$ cat config.mk
export PLATFORM = ihp-sg13g2
export DESIGN_NAME = fetch_stage_flat
export DESIGN_NICKNAME = d
export VERILOG_FILES = /design/src/rtl/lca_pkg.sv /design/src/rtl/fetch_stage_if.sv /design/src/rtl/fetch_hold_buffer.sv /design/src/rtl/fetch_stage.sv /design/src/flat_wrapper.sv
export SDC_FILE = /design/constraint.sdc
export NUM_CORES = 1
export LEC_CHECK = 0
export BUFFER_PORTS_ARGS = -buffer_cell sg13g2_buf_4
export CAP_MARGIN = 20
export CORE_ASPECT_RATIO = 2
export CORE_MARGIN = 17
export CORE_UTILIZATION = 39
export DETAILED_ROUTE_END_ITERATION = 16
export PLACE_DENSITY = 0.67
export SLEW_MARGIN = 20
export SYNTH_ARGS = -nofsm -noshare
export SYNTH_HDL_FRONTEND = slang
export SYNTH_SLANG_ARGS = --single-unit
$ cat constraint.sdc
create_clock -name clk -period 1.6 [get_ports clk]
set_input_delay 0.16 -clock clk [delete_from_list [all_inputs] [get_ports clk]]
set_output_delay 0.16 -clock clk [all_outputs]
set_load 0.01 [all_outputs]
$ cat src/rtl/lca_pkg.sv
// Shared types and defaults for the 16-bit LCA pipeline.
package lca_pkg;

  localparam int WORD_W = 16;

  typedef logic [WORD_W-1:0] word_t;

  localparam word_t DEFAULT_RESET_PC  = 16'h0000;
  localparam word_t DEFAULT_NOP_INSTR = 16'h0000;

  typedef enum logic [1:0] {
    IDLE,
    REQ,
    HOLD,
    DRAIN
  } fetch_state_e;

  // One delivered instruction as seen by the IF/ID register.
  typedef struct packed {
    word_t pc;
    word_t pcinc;
    word_t instr;
  } fetch_entry_t;

endpackage

$ cat src/rtl/fetch_stage_if.sv
// Instruction-memory request/ack bus between the fetch stage and imem.
interface fetch_stage_if;
  import lca_pkg::*;

  logic  req;
  word_t addr;
  logic  ack;
  word_t rdata;

  modport master (output req, addr, input ack, rdata);
  modport slave  (input req, addr, output ack, rdata);
endinterface

$ cat src/rtl/fetch_hold_buffer.sv
// One-entry {pc, pcinc, instr} holding register with load/clear and a full flag.
module fetch_hold_buffer
  import lca_pkg::*;
(
  input  logic         clk,
  input  logic         rst_n,
  input  logic         load,
  input  logic         clear,
  input  fetch_entry_t din,
  output fetch_entry_t dout,
  output logic         full
);

  fetch_entry_t entry;

  // NOTE: sequential state is written with <= so every flop samples pre-edge values.
  always_ff @(posedge clk or negedge rst_n) begin
    if (!rst_n)     full <= 1'b0;
    else if (clear) full <= 1'b0;
    else if (load)  full <= 1'b1;
  end

  // NOTE: the payload has no reset; it is only meaningful while full is set.
  always_ff @(posedge clk) begin
    if (load) entry <= din;
  end

  assign dout = entry;

endmodule

$ cat src/rtl/fetch_stage.sv
// LCA instruction fetch: owns the PC, runs the imem handshake, absorbs stalls, applies redirects.
module fetch_stage
  import lca_pkg::*;
#(
  parameter word_t RESET_PC  = DEFAULT_RESET_PC,
  parameter word_t NOP_INSTR = DEFAULT_NOP_INSTR
) (
  input  logic          clk,
  input  logic          reset,
  input  logic          stall,
  input  logic          redirect,
  input  word_t         redirect_pc,
  fetch_stage_if.master imem,
  output word_t         toPC,
  output word_t         toPCInc,
  output word_t         toIR,
  output logic          fetch_valid
);

  fetch_state_e state_q, state_d;
  word_t        pc_q, pc_d, addr_q, addr_d;
  logic         req_q, req_d, valid_q, valid_d;
  fetch_entry_t out_q, out_d;

  logic         buf_load, buf_clear, buf_full;
  fetch_entry_t buf_in, buf_out;
  word_t        pc_inc;
  logic         ack;

  assign pc_inc = pc_q + word_t'(1);
  assign ack    = imem.ack & req_q;
  assign buf_in = '{pc: pc_q, pcinc: pc_inc, instr: imem.rdata};

  fetch_hold_buffer u_hold (
    .clk   (clk),
    .rst_n (reset),
    .load  (buf_load),
    .clear (buf_clear),
    .din   (buf_in),
    .dout  (buf_out),
    .full  (buf_full)
  );

  // NOTE: every signal gets a default first so no path leaves one unassigned (no latches).
  always_comb begin
    state_d   = state_q;
    pc_d      = pc_q;
    addr_d    = addr_q;
    req_d     = req_q;
    valid_d   = valid_q;
    out_d     = out_q;
    buf_load  = 1'b0;
    buf_clear = 1'b0;

    case (state_q)
      IDLE: begin
        state_d = REQ;
        req_d   = 1'b1;
        addr_d  = pc_q;
      end
      REQ: begin
        if (redirect) begin
          pc_d        = redirect_pc;
          out_d.instr = NOP_INSTR;
          valid_d     = 1'b0;
          buf_clear   = 1'b1;
          // An acked word is simply dropped; an unacked one must be drained first.
          if (ack) addr_d  = redirect_pc;
          else     state_d = DRAIN;
        end else if (ack && !stall) begin
          out_d   = buf_in;
          valid_d = 1'b1;
          pc_d    = pc_inc;
          addr_d  = pc_inc;
        end else if (ack) begin
          buf_load = 1'b1;
          pc_d     = pc_inc;
          addr_d   = pc_inc;
          req_d    = 1'b0;
          state_d  = HOLD;
        end else if (!stall) begin
          out_d.instr = NOP_INSTR;
          valid_d     = 1'b0;
        end
      end
      HOLD: begin
        if (redirect) begin
          pc_d        = redirect_pc;
          out_d.instr = NOP_INSTR;
          valid_d     = 1'b0;
          buf_clear   = 1'b1;
          req_d       = 1'b1;
          addr_d      = redirect_pc;
          state_d     = REQ;
        end else if (!stall) begin
          if (buf_full) begin
            out_d   = buf_out;
            valid_d = 1'b1;
          end else begin
            out_d.instr = NOP_INSTR;
            valid_d     = 1'b0;
          end
          buf_clear = 1'b1;
          req_d     = 1'b1;
          addr_d    = pc_q;
          state_d   = REQ;
        end
      end
      DRAIN: begin
        if (redirect) pc_d = redirect_pc;
        if (ack) begin
          addr_d  = pc_d;
          state_d = REQ;
        end
      end
      default: state_d = IDLE;
    endcase
  end

  always_ff @(posedge clk or negedge reset) begin
    if (!reset) begin
      state_q <= IDLE;
      pc_q    <= RESET_PC;
      addr_q  <= RESET_PC;
      req_q   <= 1'b0;
      valid_q <= 1'b0;
      out_q   <= '{pc: '0, pcinc: '0, instr: NOP_INSTR};
    end else begin
      state_q <= state_d;
      pc_q    <= pc_d;
      addr_q  <= addr_d;
      req_q   <= req_d;
      valid_q <= valid_d;
      out_q   <= out_d;
    end
  end

  assign imem.req    = req_q;
  assign imem.addr   = addr_q;
  assign toPC        = out_q.pc;
  assign toPCInc     = out_q.pcinc;
  assign toIR        = out_q.instr;
  assign fetch_valid = valid_q;

endmodule

$ cat src/flat_wrapper.sv
// flat-port wrapper written by rule: the top's interface ports become plain ports
module fetch_stage_flat import lca_pkg::*;
#(
  parameter word_t RESET_PC  = DEFAULT_RESET_PC,
  parameter word_t NOP_INSTR = DEFAULT_NOP_INSTR
)
  (clk, reset, stall, redirect, redirect_pc, toPC, toPCInc, toIR, fetch_valid, imem_req, imem_addr, imem_ack, imem_rdata);
  fetch_stage_if imem_i ();
  input  logic clk;
  input  logic reset;
  input  logic stall;
  input  logic redirect;
  input  word_t redirect_pc;
  output word_t toPC;
  output word_t toPCInc;
  output word_t toIR;
  output logic fetch_valid;
  output wire logic [$bits(imem_i.req)-1:0] imem_req;
  output wire logic [$bits(imem_i.addr)-1:0] imem_addr;
  input wire logic [$bits(imem_i.ack)-1:0] imem_ack;
  input wire logic [$bits(imem_i.rdata)-1:0] imem_rdata;
  assign imem_req = imem_i.req;
  assign imem_addr = imem_i.addr;
  assign imem_i.ack = imem_ack;
  assign imem_i.rdata = imem_rdata;
  fetch_stage #(.RESET_PC(RESET_PC), .NOP_INSTR(NOP_INSTR)) u_core (.clk(clk), .reset(reset), .stall(stall), .redirect(redirect), .redirect_pc(redirect_pc), .imem(imem_i), .toPC(toPC), .toPCInc(toPCInc), .toIR(toIR), .fetch_valid(fetch_valid));
endmodule
$ cat ihp-sg13g2_excerpts/config.mk
# From ihp-sg13g2/config.mk (excerpt)
# The design's config.mk overrides what is set with ?=.
export DONT_USE_CELLS += \
sg13g2_lgcp_1 \
sg13g2_sighold \
sg13g2_slgcp_1 \
sg13g2_dfrbp_2
export IO_PLACER_V ?= Metal2
export IO_PLACER_H ?= Metal3
export CORE_MARGIN ?= 17.5
export PLACE_DENSITY ?= 0.65
export MIN_ROUTING_LAYER    ?= Metal2
export MAX_ROUTING_LAYER    ?= Metal5
$ cat ihp-sg13g2_excerpts/tech.lef
# From ihp-sg13g2/lef/sg13g2_tech.lef (excerpt)
LAYER Metal1
  TYPE ROUTING ;
  DIRECTION HORIZONTAL ;
  PITCH 0.42 ;
  WIDTH 0.16 ;
END Metal1
LAYER Metal2
  TYPE ROUTING ;
  DIRECTION VERTICAL ;
  PITCH 0.48 ;
  WIDTH 0.20 ;
END Metal2
LAYER Metal3
  TYPE ROUTING ;
  DIRECTION HORIZONTAL ;
  PITCH 0.42 ;
  WIDTH 0.20 ;
END Metal3
LAYER Metal4
  TYPE ROUTING ;
  DIRECTION VERTICAL ;
  PITCH 0.48 ;
  WIDTH 0.20 ;
END Metal4
LAYER Metal5
  TYPE ROUTING ;
  DIRECTION HORIZONTAL ;
  PITCH 0.42 ;
  WIDTH 0.20 ;
END Metal5
# From ihp-sg13g2/lef/sg13g2_stdcell.lef (excerpt)
SITE CoreSite
  CLASS CORE ;
  SIZE 0.48 BY 3.78 ;
END CoreSite
$ cat ihp-sg13g2_excerpts/setRC.tcl
# From ihp-sg13g2/setRC.tcl (excerpt)
# kohm/um and pF/um, for estimates until the routed wires are extracted.
set_layer_rc -layer Metal2 -resistance 2.53519E-03 -capacitance 1.69121E-04
set_layer_rc -layer Metal3 -resistance 1.54329E-03 -capacitance 1.82832E-04
set_layer_rc -layer Metal4 -resistance 6.31424E-04 -capacitance 1.66454E-04
set_layer_rc -layer Metal5 -resistance 6.84051E-04 -capacitance 8.57431E-05
set_wire_rc -signal -resistance 2.07259E-03 -capacitance 1.73072E-04
set_wire_rc -clock -resistance 2.48603E-03 -capacitance 1.44812E-04
$ cat ihp-sg13g2_excerpts/cells.lib
/* An excerpt, not the whole library; the values are those that the flow read. It holds, for a
   selection of cell families, the type with the most total area after synthesis of the first run.
   It also covers part of the worst setup path after layout of the first run. Delay tables are given
   for some arcs of that path. Of an arc's conditions, only those that set its delay on the path are
   kept. Other cells, attributes and tables are omitted. */
/* ihp-sg13g2/lib/sg13g2_stdcell_typ_1p20V_25C.lib */
library (sg13g2_stdcell_typ_1p20V_25C) {
  delay_model : table_lookup;
  capacitive_load_unit (1,pf);
  leakage_power_unit : "1pW";
  time_unit : "1ns";
  voltage_unit : "1V";
  nom_temperature : 25;
  nom_voltage : 1.2;
  operating_conditions (sg13g2_stdcell_typ_1p20V_25C) {
    process : 1;
    temperature : 25;
    voltage : 1.2;
  }
  lu_table_template (TIMING_DELAY_7x7ds1) {
    variable_1 : input_net_transition;
    variable_2 : total_output_net_capacitance;
  }
  cell (sg13g2_a221oi_1) {
    area : 14.5152;
    pin (Y) {
      direction : "output";
      function : "!((A1*A2)+(B1*B2)+C1)";
      timing () {
        related_pin : "A2";
        timing_sense : negative_unate;
        timing_type : combinational;
        when : "(A1 * B1 * !B2 * !C1)";
        cell_rise (TIMING_DELAY_7x7ds1) {
          index_1 ("0.0186, 0.0966, 0.174, 0.3294, 0.6408, 1.263, 2.5074");
          index_2 ("0.001, 0.0234, 0.039, 0.0648, 0.108, 0.18, 0.3");
          values ( \
            "0.118621, 0.318279, 0.455509, 0.682144, 1.06126, 1.69295, 2.74547", \
            "0.148888, 0.349803, 0.48724, 0.714417, 1.09371, 1.72585, 2.77782", \
            "0.16945, 0.373222, 0.510878, 0.738071, 1.11769, 1.74922, 2.80309", \
            "0.200227, 0.415539, 0.554807, 0.782205, 1.16219, 1.79458, 2.84683", \
            "0.241427, 0.486626, 0.633852, 0.867223, 1.24912, 1.88153, 2.93511", \
            "0.2868, 0.592015, 0.759565, 1.01333, 1.41199, 2.05194, 3.10514", \
            "0.339234, 0.742133, 0.949066, 1.24206, 1.68704, 2.36914, 3.44898" \
          );
        }
      }
    }
    pin (A1) {
      direction : "input";
      capacitance : 0.00296655;
    }
    pin (A2) {
      direction : "input";
      capacitance : 0.00300247;
    }
    pin (B1) {
      direction : "input";
      capacitance : 0.00292453;
    }
    pin (B2) {
      direction : "input";
      capacitance : 0.00302059;
    }
    pin (C1) {
      direction : "input";
      capacitance : 0.0028559;
    }
  }
  cell (sg13g2_dfrbpq_1) {
    area : 48.9888;
    cell_leakage_power : 510.516;
    pin (Q) {
      direction : "output";
      function : "IQ";
    }
    pin (CLK) {
      direction : "input";
      capacitance : 0.00276968;
    }
    pin (D) {
      direction : "input";
      capacitance : 0.00141962;
    }
    pin (RESET_B) {
      direction : "input";
      capacitance : 0.00508666;
    }
    ff (IQ,IQN) {
      clear : "RESET_B'";
      clocked_on : "CLK";
      next_state : "D";
    }
  }
  cell (sg13g2_mux2_1) {
    area : 18.144;
    cell_leakage_power : 246.339;
    pin (X) {
      direction : "output";
      function : "(!S*A0)+(S*A1)";
    }
    pin (A0) {
      direction : "input";
      capacitance : 0.00278055;
    }
    pin (A1) {
      direction : "input";
      capacitance : 0.00288461;
    }
    pin (S) {
      direction : "input";
      capacitance : 0.00505031;
    }
  }
  cell (sg13g2_nand4_1) {
    area : 10.8864;
    pin (Y) {
      direction : "output";
      function : "!(A*B*C*D)";
      timing () {
        related_pin : "A";
        timing_sense : negative_unate;
        timing_type : combinational;
        cell_fall (TIMING_DELAY_7x7ds1) {
          index_1 ("0.0186, 0.0966, 0.174, 0.3294, 0.6408, 1.263, 2.5074");
          index_2 ("0.001, 0.0234, 0.039, 0.0648, 0.108, 0.18, 0.3");
          values ( \
            "0.0571422, 0.23621, 0.358715, 0.560983, 0.899797, 1.46363, 2.40448", \
            "0.0832838, 0.269501, 0.392465, 0.595222, 0.934148, 1.49842, 2.43911", \
            "0.101703, 0.302745, 0.426483, 0.629321, 0.968394, 1.53301, 2.47339", \
            "0.128065, 0.362824, 0.492718, 0.69756, 1.03638, 1.60097, 2.54196", \
            "0.166688, 0.458366, 0.607765, 0.829731, 1.17673, 1.74079, 2.68016", \
            "0.222943, 0.598115, 0.783269, 1.04512, 1.43144, 2.02012, 2.9652", \
            "0.306275, 0.798252, 1.03454, 1.36326, 1.83016, 2.50546, 3.51282" \
          );
        }
      }
    }
    pin (A) {
      direction : "input";
      capacitance : 0.00287103;
    }
    pin (B) {
      direction : "input";
      capacitance : 0.00301034;
    }
    pin (C) {
      direction : "input";
      capacitance : 0.00302907;
    }
    pin (D) {
      direction : "input";
      capacitance : 0.00299934;
    }
  }
  cell (sg13g2_nor4_2) {
    area : 21.7728;
    pin (Y) {
      direction : "output";
      function : "!(A+B+C+D)";
      timing () {
        related_pin : "B";
        timing_sense : negative_unate;
        timing_type : combinational;
        cell_rise (TIMING_DELAY_7x7ds1) {
          index_1 ("0.0186, 0.0966, 0.174, 0.3294, 0.6408, 1.263, 2.5074");
          index_2 ("0.001, 0.0468, 0.078, 0.1296, 0.216, 0.36, 0.6");
          values ( \
            "0.106402, 0.381209, 0.565723, 0.870422, 1.38039, 2.23012, 3.64633", \
            "0.131772, 0.407908, 0.592791, 0.898184, 1.40872, 2.25888, 3.6756", \
            "0.148284, 0.429142, 0.614416, 0.91995, 1.43094, 2.28123, 3.69725", \
            "0.171035, 0.469407, 0.655678, 0.961455, 1.47611, 2.32276, 3.73989", \
            "0.198486, 0.541047, 0.735455, 1.04524, 1.55715, 2.40812, 3.82583", \
            "0.229612, 0.652975, 0.869757, 1.19948, 1.724, 2.5772, 3.99471", \
            "0.283305, 0.82364, 1.08197, 1.45514, 2.02385, 2.90841, 4.33699" \
          );
        }
      }
    }
    pin (A) {
      direction : "input";
      capacitance : 0.00575888;
    }
    pin (B) {
      direction : "input";
      capacitance : 0.00571716;
    }
    pin (C) {
      direction : "input";
      capacitance : 0.00567206;
    }
    pin (D) {
      direction : "input";
      capacitance : 0.00553397;
    }
  }
  cell (sg13g2_o21ai_1) {
    area : 9.072;
    cell_leakage_power : 126.64;
    pin (Y) {
      direction : "output";
      function : "!((A1+A2)*B1)";
    }
    pin (A1) {
      direction : "input";
      capacitance : 0.00337155;
    }
    pin (A2) {
      direction : "input";
      capacitance : 0.0033406;
    }
    pin (B1) {
      direction : "input";
      capacitance : 0.00320963;
    }
  }
}
* Cells and area after synthesis of the first run, for the excerpt's cell types
** Cells by type
- dfrbpq_1 :: number 133, area of all instances 6515.5 µm²
- mux2_1 :: number 43, area of all instances 780.2 µm²
- o21ai_1 :: number 78, area of all instances 707.6 µm²
- a221oi_1 :: number 15, area of all instances 217.7 µm²
- nand4_1 :: number 6, area of all instances 65.3 µm²
- nor4_2 :: number 3, area of all instances 65.3 µm²
- other types (30) :: number 406, area of all instances 3948.7 µm²
- all cells :: number 684, area of all instances 12300.4 µm²

* Slew, load and delay along the final worst setup path of the first run
Extracted parasitics: loads include the wires, and delays are computed at the effective capacitance, not at the whole load.
** Launch
- Path type :: flip-flop to flip-flop
- Launch clock arrival :: 0.3684 ns
** Arc by arc
- dfrbpq_1 :: pins CLK -> Q, edge in and out rise -> rise, wire delay to the input 0.0000 ns, input slew 0.0263 ns, fanout 6, output load 0.0463 pF, cell delay 0.2884 ns
- nand4_1 :: pins A -> Y, edge in and out rise -> fall, wire delay to the input 0.0007 ns, input slew 0.1922 ns, fanout 1, output load 0.0026 pF, cell delay 0.1197 ns
- buf_1 :: pins A -> X, edge in and out fall -> fall, wire delay to the input 0.0000 ns, input slew 0.0947 ns, fanout 8, output load 0.0514 pF, cell delay 0.2020 ns
- nor4_2 :: pins B -> Y, edge in and out fall -> rise, wire delay to the input 0.0026 ns, input slew 0.1640 ns, fanout 3, output load 0.0177 pF, cell delay 0.2484 ns
- xnor2_1 :: pins B -> Y, edge in and out rise -> fall, wire delay to the input 0.0002 ns, input slew 0.2189 ns, fanout 3, output load 0.0156 pF, cell delay 0.1738 ns
- a221oi_1 :: pins A2 -> Y, edge in and out fall -> rise, wire delay to the input 0.0001 ns, input slew 0.1223 ns, fanout 1, output load 0.0080 pF, cell delay 0.2183 ns
- a21oi_1 :: pins A2 -> Y, edge in and out rise -> fall, wire delay to the input 0.0001 ns, input slew 0.1671 ns, fanout 1, output load 0.0036 pF, cell delay 0.1032 ns
** At the end point
- Arrival :: 1.7259 ns
- Required time :: 1.8405 ns
- Path slack :: 0.1147 ns

==> results of run 1 <==
-- stage by stage --
| step | util [%] | cell area, µm² | hold WS (ns) | cells |
|---|---|---|---|---|
| after global routing | 51.5 | 15900 | 0.000250 | 947 |
| after detailed placement | 45.5 | 14000 | 0.277 | 874 |
| after CTS | 51.5 | 15900 | 0.0146 | 947 |
| after floorplan | - | 12600 | 0.257 | 731 |
| final | 51.5 | 15900 | 0.0357 | 947 |
| after global placement | 45.5 | 14000 | 0.273 | 874 |
-- cell usage after synthesis, drive strengths merged --
master | count | area (µm²)
dfrbpq | 133 | 6520
o21ai | 78 | 708
nor2 | 70 | 515
a21oi | 66 | 604
buf | 63 | 934
nand2 | 62 | 454
mux2 | 44 | 800
a22oi | 33 | 358
inv | 31 | 171
a221oi | 15 | 218
nand3 | 12 | 109
xnor2 | 12 | 174
a21o | 9 | 114
and2 | 9 | 81.6
nor3 | 8 | 87.1
nor4 | 8 | 120
nand2b | 7 | 63.5
nand4 | 6 | 65.3
nor2b | 5 | 45.4
xor2 | 5 | 72.6
or2 | 3 | 27.2
and4 | 2 | 29.0
nand3b | 1 | 12.7
or3 | 1 | 14.5
tiehi | 1 | 7.26
-- what timing repair did --
action	CTS	global route
hold endpoints to repair	20	0
hold buffers	19	0
endpoints found under the setup margin	0	4
resized for setup	0	1
-- worst max-delay path, delay by kind of cell (launching register included) --
kind / cells / cell delay (ns)
AOI/OAI and AO/OA: 2 / 0.32
and+or+nand+nor: 2 / 0.37
DFF: 1 / 0.29
xor gates and xnor gates: 1 / 0.17
buffers and inverters: 1 / 0.20
-- flip-flops by register name, summed over array words and instances (netlist names) --
name	flops
u_core.imem.addr	16
u_core.toPC	16
u_core.imem.req	1
u_core.pc_q	16
u_core.toIR	16
u_core.state_q	2
u_core.toPCInc	16
u_core.fetch_valid	1
u_core.u_hold.full	1
u_core.u_hold.dout	48
-- layer usage --
metal   vias up  global-route usage, %
Metal5        -                      0
Metal4        3                  0.338
Metal3      173                   11.5
Metal2     2642                   20.9
Metal1     2966                      -
-- report_power, final --
group,switching [W],internal [W]
registers,0.000490,0.00629
logic,0.000856,0.00126
clock network,0.00121,0.00297
-- final cells by class --
class	instances	area [µm²]
inverter	31	171
clock buffer	49	1500
fill	1721	14900
timing repair buffer	225	2620
clock inverter	5	27.2
multi-input combinational	456	4670
sequential	133	6520
tie	48	348
-- worst min-delay path by stage --
| stage | slack, ns | from | endpoint |
|---|---|---|---|
| 3_3_place_gp | 0.27 | u_core.u_hold.dout[35]$_DFFE_PP_ | u_core.u_hold.dout[35]$_DFFE_PP_ |
| 3_5_place_dp | 0.28 | u_core.u_hold.dout[36]$_DFFE_PP_ | u_core.u_hold.dout[36]$_DFFE_PP_ |
| 5_1_grt | 0.0003 | redirect_pc[0] | u_core.pc_q[0]$_DFFE_PN0P_ |
| 2_1_floorplan | 0.26 | reset | u_core.fetch_valid$_DFFE_PN0P_ |
| 6_report | 0.04 | redirect_pc[0] | u_core.pc_q[0]$_DFFE_PN0P_ |
| 4_1_cts | 0.01 | redirect_pc[0] | u_core.pc_q[0]$_DFFE_PN0P_ |
-- cell families after synthesis --
group / Yosys count / synth area share, %
muxes: 44 / 6.51
other: 1 / 0.0590
xor gates and xnor gates: 17 / 2.01
and+or+nand+nor: 194 / 13.2
AOI/OAI and AO/OA: 201 / 16.3
DFF: 133 / 53.0
buffers and inverters: 94 / 8.98
==> flow_metrics.tcl, run 1 <==
set metrics [dict create \
    rsz0062_at_grt "false" \
    slowest_stage "dfrbpq_1" \
    power.density_nw_per_um2 824 \
    path_max_fanout 8 \
    r2r_slack_ns 0.11 \
    grt_pass1_vias 5942 \
    metal3WireLength_um 10800 \
    p_total_w 0.0131 \
    layout_setup_ws_ns 0.115 \
    setup_viol 0 \
    routed_wl_um 25800 \
    postRouteAntennaNets 0 \
    ys_warn_count 1 \
    grt.overflow.total 0 \
    pre_cts_slack_ns 0.142 \
    final.setup_skew_ns 0.00734 \
    syn_inst 684 \
    worstPathArrival_ns 1.73 \
    required_ns 1.84 \
    reg2reg_from "u_core.pc_q[7]$_DFFE_PN0P_" \
    route.metal4.wl_um 1240 \
    area_delta_synth_final_pct 28.9 \
    clk-insertion-delay-late_ns 0.37 \
    dr.max_layer_used "Metal5" \
    die_area_um2 45500 \
    crit_type "reg -> reg" \
    remaining_drc_errors 0 \
    cts_tree "built" \
    gp_congestion 0.488 \
    max_stage_delay_ns 0.29 \
    worst_pin_slew_ns 0.415 \
    max_slew_margin_pct 83.5 \
    fmax_ghz 0.673 \
    final_common_cell "dfrbpq_1" \
    grt_max_degree 17 \
    post_cts.repair.setup_buffers 0 \
    period_needed_ns 1.49 \
    cts_sinks 133 \
    path_cells "nand4_1, buf_1, nor4_2, xnor2_1, a221oi_1, a21oi_1" \
    hold_viol 0 \
    track_usage_pct 7.88 \
    coreArea_um2 30800 \
    drive_gt1_share_pct 18.6 \
    worstSetupEndpoint "u_core.imem.addr[14]$_DFFE_PN0P_" \
    end_kind "register" \
    syn_avg_cell_area_um2 18.0 \
    worstRegToRegCells 6 \
    root_buffer "buf_8" \
    via_count 5784 \
    viasPerCell 6.11 \
    cp-start-kind "register" \
    worstHoldPathType "in -> reg" \
    tns_ns 0 \
    die_x_um 160 \
    leakage_nw 1050 \
    well_tap_count 0 \
    maxCapViolCount 0 \
    timing.final.crit_share_pct 92.8 \
    portBuffers 102 \
    status "finished with violations" \
    cts_buffer_depth 3 \
    synthesis.area_um2 12300 \
    layout_common_cells "dfrbpq_1, buf_4, buf_1" \
    drv_fanout 1 \
    synth.distinct_cells 36 \
    cts-buffers-inserted 49 \
    nets 981 \
    io_pins 103 \
    ys_ff_latch 133 \
    critPathLaunch "u_core.pc_q[7]$_DFFE_PN0P_" \
    hold_depth 3 \
    drt-metal2-wl_um 13700 \
    antenna_cells 0 \
    drtIter0Drc 322 \
    slew_viol_final 0 \
    worstReg2RegEnd "u_core.imem.addr[14]$_DFFE_PN0P_" \
    htree_levels 5 \
    first_pass_iters 4 \
    die_y_um 285 \
    rows 65 \
    grt_pass1_wl_um 40500 \
    dp_hpwl_um 20300 \
    antenna_found_initial 0 \
    peakVddDrop_v 0.0139 \
    avgRoutedWirePerCell_um 27.2 \
    start_util_pct 40.0 \
    ys_seq_area_share_pct 53.0 \
    violations "max-fanout violations" \
    path_clk_slew_ns 0.03 \
]
No activity file was read; power rests on OpenSTA's default activity.
==> inputs of run 2 (changes only) <==
- CELL_PAD_IN_SITES_DETAIL_PLACEMENT: not set -> 0
- CELL_PAD_IN_SITES_GLOBAL_PLACEMENT: not set -> 1
- PLACE_DENSITY: 0.67 -> 0.78
==> flow_metrics.tcl, run 2 (synthesis gave the netlist of run 1 again) <==
set metrics [dict create \
    status "finished with violations" \
    violations "max-fanout violations" \
    cts_sinks 133 \
    nets 978 \
    power.density_nw_per_um2 827 \
    hold_depth 3 \
    die_y_um 285 \
    worstReg2RegEnd "u_core.u_hold.dout[45]$_DFFE_PP_" \
    drive_gt1_share_pct 18.9 \
    io_pins 103 \
    well_tap_count 0 \
    portBuffers 102 \
    cts_buffer_depth 3 \
    remaining_drc_errors 0 \
    clk-insertion-delay-late_ns 0.37 \
    final_common_cell "dfrbpq_1" \
    cp-start-kind "register" \
    whs_endpoint "u_core.pc_q[11]$_DFFE_PN0P_" \
    postRouteAntennaNets 0 \
    leakage_nw 1040 \
    grt_max_degree 17 \
    routed_wl_um 25900 \
    rows 65 \
    seqCellArea_um2 6520 \
    gp_congestion 0.485 \
    antenna_cells 0 \
    start_util_pct 40.0 \
    max_slew_margin_pct 86.4 \
    finalHoldWorstSlack_ns 0.0331 \
    layout_common_cells "dfrbpq_1, buf_4, buf_1" \
    coreArea_um2 30800 \
    end_kind "register" \
    n_fill_cell 1775 \
    viasPerCell 5.98 \
    worstRegToRegCells 6 \
    fmax_ghz 0.675 \
    dp_hpwl_um 20600 \
    maxCapViolCount 0 \
    slew_viol_final 0 \
    period_needed_ns 1.48 \
    root_buffer "buf_8" \
    area_delta_synth_final_pct 28.6 \
    drtIter0Drc 361 \
    grt_pass1_wl_um 40100 \
    final.setup_skew_ns 0.00899 \
    track_usage_pct 7.84 \
    rsz0062_at_grt "false" \
    tns_ns 0 \
    htree_levels 5 \
    finish.utilization_pct 51.4 \
    antenna_found_initial 0 \
    avgRoutedWirePerCell_um 27.5 \
    path_clk_slew_ns 0.03 \
    required_ns 1.84 \
    grt.overflow.total 0 \
    cts_tree "built" \
    multi_input_area_um2 4670 \
    hold_start "redirect_pc[11]" \
    largest_reg_flops 48 \
    cts-buffers-inserted 49 \
    path_max_fanout 8 \
    hold_viol 0 \
    first_pass_iters 5 \
    setup_viol 0 \
    worst_pin_slew_ns 0.341 \
    worstPathArrival_ns 1.72 \
    drv_fanout 1 \
    crit_type "reg -> reg" \
    die_x_um 160 \
    timing.final.crit_share_pct 92.6 \
    reg2reg_from "u_core.state_q[1]$_DFFE_PN0P_" \
    r2r_slack_ns 0.12 \
    via_count 5648 \
    peakVddDrop_v 0.0196 \
    worstHoldPathType "in -> reg" \
    die_area_um2 45500 \
    grt_pass1_vias 5741 \
]
[run 2: cell count changes in the layout (fill, tap and decap cells not counted)]
cell	delta
buf_1	-5
buf_2	+4
buf_4	-1
buf_8	-1
[run 2: final cells by class]
type                       count  share of cell area (%)
clock buffer                  49                    9.51
clock inverter                 5                   0.172
inverter                      31                    1.08
multi-input combinational    456                    29.5
sequential                   133                    41.2
tie                           48                    2.20
timing repair buffer         222                    16.3
[run 2: worst max-delay path, stage by stage (launching register included)]
cell and delay (ns):
dfrbpq_1 0.23, buf_1 0.15, nand2b_1 0.12, nor3_1 0.22, nand2_1 0.27, buf_1 0.20, mux2_1 0.17
[run 2: where the power goes]
group / switching [W] / internal [W]
Sequential: 0.000492 / 0.00629
Clock: 0.00122 / 0.00297
Combinational: 0.000864 / 0.00126
Total: 0.00257 / 0.0105
[run 2: per-layer routing]
layer / routed length [µm] / GRT usage, % / vias up
Metal5: 0 / 0 / -
Metal4: 969 / 0.139 / 0
Metal3: 10600 / 11.3 / 123
Metal2: 14400 / 21.1 / 2563
Metal1: - / - / 2962
[run 2: metrics by stage]
stage	setup slack [ns]	power, W	instances	instance area (µm²)
global route	0.00286	0.0137	944	15800
floorplan	0.392	0.00765	731	12600
detailed placement	0.123	0.00895	869	14000
finish	0.119	0.0131	944	15800
global placement	0.0930	0.00890	869	14000
CTS	0.105	0.0132	941	15800
[run 2: worst max path at each step]
| stage | from | to | slack (ns) | cells past startpoint |
|---|---|---|---|---|
| floorplan | u_core.pc_q[2]$_DFFE_PN0P_ | u_core.imem.addr[14]$_DFFE_PN0P_ | 0.39 | 7 |
| global placement | u_core.pc_q[1]$_DFFE_PN0P_ | u_core.pc_q[13]$_DFFE_PN0P_ | 0.09 | 6 |
| detailed placement | u_core.pc_q[1]$_DFFE_PN0P_ | u_core.pc_q[13]$_DFFE_PN0P_ | 0.12 | 6 |
| CTS | u_core.pc_q[0]$_DFFE_PN0P_ | u_core.pc_q[13]$_DFFE_PN0P_ | 0.11 | 6 |
| global route | u_core.pc_q[0]$_DFFE_PN0P_ | u_core.pc_q[12]$_DFFE_PN0P_ | 0.003 | 6 |
| finish | u_core.state_q[1]$_DFFE_PN0P_ | u_core.u_hold.dout[45]$_DFFE_PP_ | 0.12 | 6 |
[run 2: what timing repair did]
| item | in CTS | in global routing |
|---|---|---|
| endpoints found under the setup margin | 0 | 2 |
| hold endpoints to repair | 21 | 1 |
| setup buffers | 0 | 2 |
| resized for setup | 0 | 0 |
| hold buffers | 18 | 1 |
==> inputs of run 3 (changes only) <==
- GPL_ROUTABILITY_DRIVEN: not set -> 0
- SYNTH_HIERARCHICAL: not set -> 1
==> flow_metrics.tcl, run 3 <==
set metrics [dict create \
    status "finished with violations" \
    violations "max-fanout violations" \
    grt.overflow.total 0 \
    leakage_nw 1040 \
    ys_ff_latch 133 \
    peakVddDrop_v 0.0128 \
    yosys-top-cells-area "dfrbpq_1, mux2_1, o21ai_1" \
    start_util_pct 39.9 \
    track_usage_pct 8.38 \
    p_sw_w 0.00233 \
    largest_reg_flops 48 \
    hold_viol 0 \
    swShare_pct 19.1 \
    worst_pin_slew_ns 0.569 \
    die_y_um 284 \
    n_fill_cell 1692 \
    synth_commonest_cells "dfrbpq_1, mux2_1, o21ai_1" \
    rows 65 \
    worstHoldPathType "in -> reg" \
    grt_pass1_wl_um 42200 \
    area_delta_synth_final_pct 31.0 \
    rsz0062_at_grt "false" \
    period_needed_ns 1.49 \
    postRouteAntennaNets 0 \
    drtIter0Drc 380 \
    cts_sinks 133 \
    cts_buffer_depth 3 \
    final.setup_skew_ns 0.00678 \
    yosys.area.top_type_share_pct 53.3 \
    tns_ns 0 \
    antenna_found_initial 0 \
    max_slew_margin_pct 77.3 \
    layout_common_cells "dfrbpq_1, buf_4, buf_1" \
    root_buffer "buf_8" \
    drv_fanout 1 \
    ys_warn_count 5 \
    remaining_drc_errors 0 \
    crit_type "reg -> reg" \
    dp_hpwl_um 21800 \
    cp-start-kind "register" \
    grt_pass1_vias 5790 \
    io_pins 103 \
    portBuffers 102 \
    first_pass_iters 5 \
    cts-buffers-inserted 49 \
    avgRoutedWirePerCell_um 30.0 \
    maxCapViolCount 0 \
    fmax_ghz 0.672 \
    clk-insertion-delay-late_ns 0.37 \
    slew_viol_final 0 \
    well_tap_count 0 \
    cts_tree "built" \
    timing.final.crit_share_pct 93.0 \
    syn_avg_cell_area_um2 18.7 \
    synth_top_area_cell "dfrbpq_1" \
    final_common_cell "dfrbpq_1" \
    synth-main-ff-cell "dfrbpq_1" \
    htree_levels 5 \
    nets 952 \
    end_kind "register" \
    die_area_um2 45300 \
    required_ns 1.85 \
    worstPathArrival_ns 1.74 \
    internal_power_w 0.00986 \
    die_x_um 159 \
    coreArea_um2 30700 \
    synth.distinct_cells 34 \
    combPwrFrac_pct 14.7 \
    cts_resized 0 \
    syn_inst 653 \
    path_clk_slew_ns 0.03 \
    setup_viol 0 \
    routed_wl_um 27600 \
    drive_gt1_share_pct 19.8 \
    clockPowerShare_pct 34.3 \
    r2r_slack_ns 0.11 \
    path_max_fanout 8 \
    via_count 5802 \
    viasPerCell 6.32 \
    ys_seq_area_share_pct 53.3 \
    grt_max_degree 17 \
    power.density_nw_per_um2 761 \
    finish.utilization_pct 52.2 \
    synthesis.area_um2 12200 \
    antenna_cells 0 \
    p_seq_share_pct 51.1 \
    yosysMostFrequentCell "dfrbpq_1" \
]
[run 3: cell count changes in the layout (fill, tap and decap cells not counted), sizes merged, moves of 11 or more]
cell and change:
a21oi -22, a221oi -12, mux2 +34, nand2 -11, nor2 -26, o21ai -11
[run 3: final timing paths]
path / start / to / cells after the start
min: redirect_pc[3] / u_core/pc_q[3]$_DFFE_PN0P_ / 3
max: u_core/state_q[0]$_DFFE_PN0P_ / u_core/imem.addr[3]$_DFFE_PN0P_ / 8
max reg2reg: u_core/state_q[0]$_DFFE_PN0P_ / u_core/imem.addr[3]$_DFFE_PN0P_ / 8
min in group asynchronous: reset / u_core/toIR[0]$_DFFE_PN0P_ / 2
min reg2reg: u_core/toPCInc[13]$_DFFE_PN0P_ / u_core/toPCInc[13]$_DFFE_PN0P_ / 2
max in group asynchronous: reset / u_core/toPC[11]$_DFFE_PN0P_ / 4
[run 3: stage by stage]
step                      instances  hold slack, ns  total power, W  setup WS (ns)  area (µm²)
after CTS                       915          0.0141          0.0123          0.107       16000
after global routing            918          0.0322          0.0127         0.0121       16000
after floorplan                 700           0.257         0.00690          0.258       12600
after global placement          841           0.278         0.00798          0.195       14100
after detailed placement        841           0.279         0.00804          0.144       14100
final                           918          0.0414          0.0122          0.111       16000
[run 3: layout make-up]
cell class | count | area (µm²) | area share, %
clock buffer | 49 | 1500 | 9.39
sequential | 133 | 6520 | 40.7
timing repair buffer | 226 | 2670 | 16.7
clock inverter | 5 | 27.2 | 0.170
tie | 48 | 348 | 2.18
inverter | 23 | 125 | 0.782
multi-input combinational | 434 | 4820 | 30.1
[run 3: power by group through the flow]
stage	sequential, W	clock (W)	combinational (W)
floorplan	0.00623	0	0.000667
global placement	0.00623	0	0.00175
detailed placement	0.00625	0	0.00179
CTS	0.00624	0.00422	0.00182
global route	0.00632	0.00440	0.00196
finish	0.00622	0.00418	0.00179
[run 3: logic make-up (layout without fill, tap and decap cells)]
| group | count (synthesis) | in the layout | synth area share, % |
|---|---|---|---|
| AO/OA/AOI/OAI | 158 | 158 | 12.7 |
| XOR/XNOR | 19 | 19 | 2.26 |
| buffers and inverters | 85 | 303 | 7.20 |
| flip-flops | 133 | 133 | 53.3 |
| multiplexers | 78 | 78 | 11.7 |
| other | 1 | 48 | 0.0594 |
| AND/OR/NAND/NOR | 179 | 179 | 12.8 |
[run 3: per-layer routing]
metal   vias up  GRT usage [%]  wire [µm]
Metal3      223           11.0      10500
Metal1     2888              -          -
Metal2     2688           23.3      15100
Metal4        3          0.911       1860
Metal5        -              0         30
[run 3: worst max-delay path, cell delays in order, from the launching register on]
cell and delay, ns:
dfrbpq_1 0.25, buf_1 0.16, nor2b_1 0.16, buf_1 0.17, buf_1 0.17, nor2_1 0.13
a22oi_1 0.12, o21ai_1 0.09, mux2_1 0.13
[run 3: what timing repair did]
item	CTS	global route
endpoints found under the setup margin	0	1
hold endpoints to repair	35	0
setup buffers	0	3
hold buffers	20	0
